<file path="src/rtl/counter_ctrl_pkg.sv">
// Shared definitions for the counter sequence controller: the state type
// and the default counter width.
package counter_ctrl_pkg;

  localparam int DEFAULT_WIDTH = 4;

  typedef enum logic [1:0] {
    IDLE = 2'd0,
    LOAD = 2'd1,
    RUN  = 2'd2,
    DONE = 2'd3
  } state_t;

endpackage

</file>
<file path="src/rtl/counter_seq_ctrl.sv">
// Sequences an external load/up counter from a start value to an end value,
// reporting completion, abort and the number of count transitions taken.
module counter_seq_ctrl
  import counter_ctrl_pkg::*;
#(
  parameter int WIDTH = DEFAULT_WIDTH
) (
  input  logic             clock,
  input  logic             reset,
  input  logic             cmd_valid,
  output logic             cmd_ready,
  input  logic [WIDTH-1:0] cmd_start,
  input  logic [WIDTH-1:0] cmd_end,
  input  logic             cmd_up,
  input  logic             abort,
  output logic             load,
  output logic [WIDTH-1:0] load_data,
  output logic             up,
  input  logic [WIDTH-1:0] count,
  output logic             busy,
  output logic             done,
  output logic             aborted,
  output logic [WIDTH:0]   steps
);

  localparam logic [WIDTH:0] STEP_ONE = {{WIDTH{1'b0}}, 1'b1};

  state_t           state_q, state_d;
  logic [WIDTH-1:0] start_q, start_d;
  logic [WIDTH-1:0] end_q, end_d;
  logic             up_q, up_d;
  logic [WIDTH:0]   steps_q, steps_d;
  logic             done_q, done_d;
  logic             aborted_q, aborted_d;

  always_comb begin
    state_d   = state_q;
    start_d   = start_q;
    end_d     = end_q;
    up_d      = up_q;
    steps_d   = steps_q;
    done_d    = 1'b0;
    aborted_d = 1'b0;
    // Default is "hold": reload the counter with its own value.
    cmd_ready = 1'b0;
    busy      = 1'b0;
    load      = 1'b1;
    load_data = count;
    up        = 1'b0;

    if (!reset) begin
      case (state_q)
        IDLE: begin
          cmd_ready = 1'b1;
          if (cmd_valid) begin
            start_d = cmd_start;
            end_d   = cmd_end;
            up_d    = cmd_up;
            steps_d = '0;
            state_d = LOAD;
          end
        end
        LOAD: begin
          busy = 1'b1;
          up   = up_q;
          if (abort) begin
            aborted_d = 1'b1;
            state_d   = IDLE;
          end else begin
            load_data = start_q;
            state_d   = RUN;
          end
        end
        RUN: begin
          busy = 1'b1;
          up   = up_q;
          // Abort wins over terminal-count detection in the same cycle.
          if (abort) begin
            aborted_d = 1'b1;
            state_d   = IDLE;
          end else if (count == end_q) begin
            load_data = end_q;
            done_d    = 1'b1;
            state_d   = DONE;
          end else begin
            load    = 1'b0;
            steps_d = steps_q + STEP_ONE;
          end
        end
        DONE: begin
          state_d = IDLE;
        end
        default: begin
          state_d = IDLE;
        end
      endcase
    end
  end

  always_ff @(posedge clock) begin
    if (reset) begin
      state_q   <= IDLE;
      start_q   <= '0;
      end_q     <= '0;
      up_q      <= 1'b0;
      steps_q   <= '0;
      done_q    <= 1'b0;
      aborted_q <= 1'b0;
    end else begin
      state_q   <= state_d;
      start_q   <= start_d;
      end_q     <= end_d;
      up_q      <= up_d;
      steps_q   <= steps_d;
      done_q    <= done_d;
      aborted_q <= aborted_d;
    end
  end

  assign done    = done_q;
  assign aborted = aborted_q;
  assign steps   = steps_q;

endmodule

</file>
<file path="config.mk">
export PLATFORM = asap7
export DESIGN_NAME = counter_seq_ctrl
export DESIGN_NICKNAME = d
export VERILOG_FILES = /design/src/rtl/counter_ctrl_pkg.sv /design/src/rtl/counter_seq_ctrl.sv
export SDC_FILE = /design/constraint.sdc
export NUM_CORES = 1
export LEC_CHECK = 0
export BUFFER_PORTS_ARGS = -buffer_cell BUFx4_ASAP7_75t_R
export CAP_MARGIN = 20
export CORE_MARGIN = 1
export CORE_UTILIZATION = 47
export CORNER = TC
export DETAILED_ROUTE_END_ITERATION = 10
export PLACE_DENSITY = 0.77
export SLEW_MARGIN = 15
export SYNTH_ARGS = -nofsm -noshare
export SYNTH_HDL_FRONTEND = slang
export SYNTH_SLANG_ARGS = --single-unit
</file>
<file path="constraint.sdc">
# times in ps, capacitances in fF
create_clock -name clock -period 210 [get_ports clock]
set_clock_uncertainty 5 [all_clocks]
set_input_delay 0 -clock clock [delete_from_list [all_inputs] [get_ports clock]]
set_output_delay 0 -clock clock [all_outputs]
set_load 0.5 [all_outputs]
</file>
==> results.py, run 1 <==
metrics = {
    "status": {
        "status": "finished with violations",
        "violations": "negative setup slack",
    },
    "clocking": {
        "cts_tree": "built",
        "clock-sinks": 18,
        "largest_buffer_count_on_any_clock_path": 2,
        "ctsHtreeMaxLevel": 1,
        "cts_root_buffer": "BUFx2",
        "clk_slew_on_worst_s_h_paths_ps": 31,
        "cts_made_buffers": 3,
        "insertion_delay_ps": 45,
    },
    "floorplanning": {
        "die_height_um": 7.493,
        "ios": 32,
        "die_width_um": 7.493,
        "floorplan.initialDensity": 0.4817,
        "rows": 20,
        "floorplan.die_area_um2": 56.15,
        "fp.coreArea_um2": 29.45,
    },
    "job": {
        "drv.max_cap_violation_count": 0,
    },
    "drt": {
        "drt-initial-drc-count": 12,
        "routed-via-count": 1301,
        "wirelength_um": 343,
        "vias_per_cell": 5.941,
        "routedLengthm2_um": 127,
        "m3_wirelength_um": 171,
        "post_route_antenna_net_violation_count": 0,
        "detailroute.wirelength.m4_um": 26,
        "detailedRoute.firstPassIterationCount": 2,
        "remaining_drc_errors": 0,
        "drt-wirelength-per-cell_um": 1.566,
    },
    "critical_path": {
        "required_ps": 205,
        "timing.critical_path.from_type": "flop",
        "cp-end-kind": "output pin",
        "cp.arrival_ps": 238,
        "cp_max_fo": 8,
        "worst-setup-path-type": "reg -> out",
    },
    "sta": {
        "layout_worst_path_cycle_share": 1.159,
        "grt_setup_unrepaired": "true",
        "drv_slew": 0,
        "hold_viol": 0,
        "finalWorstSetupSlack_ps": -33.42,
        "max_freq_mhz": 4108,
        "tightest_slew_ps": 59.58,
        "slew_headroom": 0.8138,
        "fin_crit_ps": 243.4,
        "setup_viol": 22,
        "holdWs_ps": 1.059,
    },
    "placement": {
        "numPlacedInstances": 190,
        "io_buffers": 31,
        "gpl.final_weighted_congestion": 0.4824,
        "post-dp-hpwl_um": 238.4,
    },
    "yosys": {
        "synth-seq-cells": 18,
        "syn-num-nets": 127,
        "synth_top_area_cell": "DFFHQNx1",
        "yosysSeqAreaShare": 0.3700,
        "synth_area_um2": 14.19,
        "yosys.cell_types.count": 21,
        "syn_inst": 110,
        "synth_commonest_cells": "DFFHQNx1, OA211x2, INVx1",
        "synth-async-reset-ratio": 0,
        "yosysWarnings": 1,
        "most_numerous_cell_in_the_yosys_netlist": "DFFHQNx1",
        "post_synth_main_area_contributors": "DFFHQNx1, OA211x2, XNOR2x2",
        "syn-mean-instance-area_um2": 0.1290,
        "yosysTopAreaCellShare": 0.3700,
        "synth_ff_type": "DFFHQNx1",
    },
    "grt": {
        "grt_util_m2": 0.1639,
        "globalRoute.totalOverflow": 0,
        "globalRoute.busiestLayer": "M2",
        "grt_pass1_vias": 1329,
        "global_route_wire_length_before_repair_um": 572,
        "grt.m3_usage": 0.1601,
        "groute.usage.overall": 0.07777,
        "grt.m4_usage": 0.02248,
        "grt_max_degree": 11,
    },
    "cells_and_area": {
        "final_layout_size_suffix_gt1_frac": 0.6201,
        "area.growth.synth_to_final_pct": 56.63,
        "post-route-util": 0.7545,
        "diodes": 0,
        "finish.cell_count_without_fillers": 219,
        "finalNetCount": 198,
        "num-fill-cells": 161,
    },
    "power": {
        "worst_vdd_ir_v": 0.006753,
        "power.density_cell_area_mw_per_mm2": 10540,
        "p_leak_nw": 23.10,
    },
    "hold_path": {
        "timing.hold.worst.class": "in -> reg",
    },
}
## critical path, stage by stage (launching register included)
cell      delay (ps)
DFFHQNx1          59
BUFx3             27
OR4x1             37
BUFx6f            24
NOR2x1            10
AO21x1            18
BUFx4f            17
## per-stage QoR
| step | total power [mW] | setup TNS [ps] | instance area, µm² | worst slack [ps] |
|---|---|---|---|---|
| global route | 0.2405 | -511.4 | 22.22 | -42.29 |
| CTS | 0.2314 | -347.8 | 21.87 | -34.59 |
| global placement | 0.1760 | -44.93 | 19.42 | -8.348 |
| detailed placement | 0.1770 | -65.15 | 19.42 | -11.76 |
| finish | 0.2341 | -366.8 | 22.22 | -33.42 |
| floorplan | 0.1530 | -109.1 | 14.22 | -15.47 |
## worst paths after layout
path	to	start	depth (start not counted)	slack [ps]
worst max-delay path	load_data[2]	state_q[0]$_SDFFE_PP0P_	6	-33
worst min-delay path	start_q[1]$_SDFFE_PP0P_	cmd_start[1]	3	1
worst max register to register	steps[2]$_SDFFE_PP0P_	end_q[3]$_SDFFE_PP0P_	5	-16
worst min register to register	done$_SDFF_PP0_	state_q[1]$_SDFFE_PP0P_	2	72
## timing repair
action | 4_1_cts | 5_1_grt
gates resized for setup | 11 | 6
endpoints found under the hold margin | 12 | 0
hold buffers | 14 | 0
pin swaps | 17 | 8
setup buffers | 10 | 2
setup endpoints to repair | 16 | 23
## cells by family (layout without fill, tap and decap cells)
kind of cell / Yosys count / count (layout) / synth area share
AND/OR/NAND/NOR: 38 / 38 / 0.2528
AO/OA/AOI/OAI: 25 / 25 / 0.1891
buffers and inverters: 20 / 89 / 0.08633
flip-flops: 18 / 18 / 0.3700
XOR/XNOR: 9 / 9 / 0.1017
## layout make-up
cell class,instances,area (µm²),share of cell area
timing repair buffer,71,7.071,0.3182
inverter,15,0.7290,0.03281
clock buffer,3,0.2187,0.009843
multi-input combinational,72,7.786,0.3504
sequential,18,5.249,0.2362
tap,40,1.166,0.05249
## placed cells by master, fill, tap and decap left out
cell / count
OR3x1: 4
NAND2x2: 1
DFFHQNx1: 18
AO21x1: 5
BUFx6f: 9
BUFx4: 23
OR3x2: 1
OA21x2: 6
AND4x2: 1
INVx4: 1
BUFx4f: 7
AND5x1: 3
AND2x2: 3
BUFx2: 17
NAND2x1: 8
XNOR2x2: 5
OA211x2: 14
INVx3: 1
OR4x1: 4
AND3x1: 4
OR5x1: 2
NOR2x1: 5
AND4x1: 2
BUFx3: 18
INVx1: 13
XOR2x2: 4
## report_power, final
part           switching (mW)  internal (mW)  total [mW]
Clock                  0.0305         0.0150      0.0454
Combinational          0.0276         0.0487      0.0763
Sequential            0.00448          0.108       0.112
Total                  0.0625          0.172       0.234
## layer usage
layer | share of wire | vias to the layer above
M1 | - | 525
M2 | 0.37 | 670
M3 | 0.50 | 85
M4 | 0.076 | 21
M5 | 0.050 | 0
M6 | 0 | 0
M7 | 0 | -
## registers in the layout, indices dropped and copies added, names as in the netlist
signal	flops
state_q	2
up_q	1
start_q	4
aborted	1
end_q	4
steps	5
done	1
No activity file was read; power rests on OpenSTA's default activity.
==> run 2, diff against run 1 <==
- ABC_CLOCK_PERIOD_IN_PS: unset -> 210
- REMOVE_ABC_BUFFERS: unset -> 1
- SLEW_MARGIN: 15 -> unset
==> run 2 against run 1 <==
  * Critical endpoint is now load_data[3]
  * Largest cell class unchanged
  * Sequential power hardly changed
  * Critical path depth is 1 lower
  * Sequential share of layout area is 1.1 points lower
  * The flow still finishes with violations (negative setup slack)
  * Final cell count is 5.5% higher
  * First-iteration DRC count grew to 3.7 times the previous value
==> results.py, run 2 (same netlist as run 1, synthesis figures left out) <==
metrics = {
    "critical_path": {
        "critical_path_cell_count": 5,
        "crit_path_top_delay_cell": "DFFHQNx1",
        "crit_family": "simple AND/OR/NAND/NOR gates",
        "timing.reg2reg.setup_slack_ps": -25,
        "crit_chain": "BUFx3 > OR4x2 > NOR2x1 > AO21x1 > BUFx4f",
        "timing.critical_path.from_type": "flop",
        "cp_num_buf_inv": 2,
        "cp-end-kind": "output pin",
        "worst-r2r-cell-count": 7,
        "required_ps": 205,
        "cp_max_fo": 8,
        "cp.arrival_ps": 245,
        "worst_path_largest_cell_delay_ps": 65,
        "worst-setup-path-type": "reg -> out",
    },
    "cells_and_area": {
        "diodes": 0,
        "mostFrequentLayoutCells": "BUFx2, BUFx4, BUFx3, DFFHQNx1, OA211x2",
        "area.growth.synth_to_final_pct": 64.34,
        "mostFrequentLayoutCell": "BUFx2",
        "largest_register_ff_count": 5,
        "finalNetCount": 209,
        "final_layout_size_suffix_gt1_frac": 0.6597,
        "post-route-util": 0.7916,
    },
    "status": {
        "status": "finished with violations",
        "violations": "negative setup slack",
    },
    "placement": {
        "post-dp-hpwl_um": 232.2,
        "worst_slack_placed_ps": -20.13,
        "gpl.final_weighted_congestion": 0.4856,
        "io_buffers": 31,
    },
    "grt": {
        "globalRoute.totalOverflow": 0,
        "grt_max_degree": 13,
        "global_route_wire_length_before_repair_um": 565,
        "grt_pass1_vias": 1317,
        "groute.usage.overall": 0.07550,
    },
    "floorplanning": {
        "die_height_um": 7.493,
        "fp.coreArea_um2": 29.45,
        "rows": 20,
        "floorplan.die_area_um2": 56.15,
        "floorplan.initialDensity": 0.4817,
        "die_width_um": 7.493,
        "ios": 32,
    },
    "clocking": {
        "largest_buffer_count_on_any_clock_path": 2,
        "clk_slew_on_worst_s_h_paths_ps": 34,
        "clock-sinks": 18,
        "cts_tree": "built",
        "insertion_delay_ps": 45,
        "cts_root_buffer": "BUFx2",
        "cts_made_buffers": 3,
        "ctsHtreeMaxLevel": 1,
    },
    "sta": {
        "timing.setup.tns_ps": -518.9,
        "hold_viol": 0,
        "setup_viol": 23,
        "slew_headroom": 0.7974,
        "tightest_slew_ps": 64.82,
        "drv_slew": 0,
        "fin_crit_ps": 250.5,
        "holdWs_ps": 2.759,
        "finalWorstSetupSlack_ps": -40.46,
        "max_freq_mhz": 3993,
        "layout_worst_path_cycle_share": 1.193,
        "grt_setup_unrepaired": "true",
    },
    "drt": {
        "vias_per_cell": 5.792,
        "detailedRoute.firstPassIterationCount": 2,
        "m3_wirelength_um": 178,
        "post_route_antenna_net_violation_count": 0,
        "drt-wirelength-per-cell_um": 1.515,
        "remaining_drc_errors": 0,
        "routed-via-count": 1338,
        "detailroute.wirelength.m4_um": 29,
        "routedLengthm2_um": 132,
        "drt-initial-drc-count": 44,
        "wirelength_um": 350,
    },
    "hold_path": {
        "timing.hold.worst.class": "in -> reg",
        "min_path_cells": 4,
    },
    "power": {
        "p_leak_nw": 24.17,
        "power.density_cell_area_mw_per_mm2": 10750,
        "report.power.total_mw": 0.2507,
        "worst_vdd_ir_v": 0.006314,
    },
    "job": {
        "drv.max_cap_violation_count": 0,
    },
}
[run 2: path summary, 6_finish.rpt]
check	from	endpoint
worst max-delay path	state_q[0]$_SDFFE_PP0P_	load_data[3]
worst min-delay path	reset	aborted$_SDFF_PP0_
worst max register to register	state_q[0]$_SDFFE_PP0P_	steps[4]$_SDFFE_PP0P_
worst min register to register	state_q[1]$_SDFFE_PP0P_	done$_SDFF_PP0_
[run 2: worst reg2reg max path, stage delays in order, from the launching register on]
cell      delay [ps]
DFFHQNx1          66
BUFx3             25
INVx3              8
BUFx6f            17
BUFx6f            16
OR5x1             40
OA211x2           32
OA21x2            25
[run 2: layout make-up]
class | count | area [µm²]
multi-input cells | 72 | 7.975
clock buffers | 4 | 0.3353
repair buffers | 82 | 7.859
well taps | 40 | 1.166
flip-flops and latches | 18 | 5.249
fillers | 147 | 6.138
inverters | 15 | 0.7290
[run 2: metal layers]
layer	track usage	part of all wire
M7	0	0
M6	0	0
M5	0.01778	0.026
M4	0.02683	0.083
M3	0.1628	0.51
M2	0.1575	0.38
[run 2: what timing repair did]
action,CTS,global route
hold endpoints to repair,12,10
pin swaps,14,14
setup buffers,10,2
hold buffers,14,10
resized for setup,21,5
endpoints found under the setup margin,16,24
cloned,0,1
[run 2: through the flow]
stage	cells	cell area (µm²)
finish	231	23.31
CTS	219	22.19
global placement	191	19.38
detailed placement	191	19.38
floorplan	105	13.68
global route	231	23.31
[run 2: power by group]
| part | internal (mW) | switching [mW] |
|---|---|---|
| Clock | 0.0235 | 0.0327 |
| Combinational | 0.0526 | 0.0293 |
| Sequential | 0.108 | 0.00474 |
| Total | 0.184 | 0.0668 |
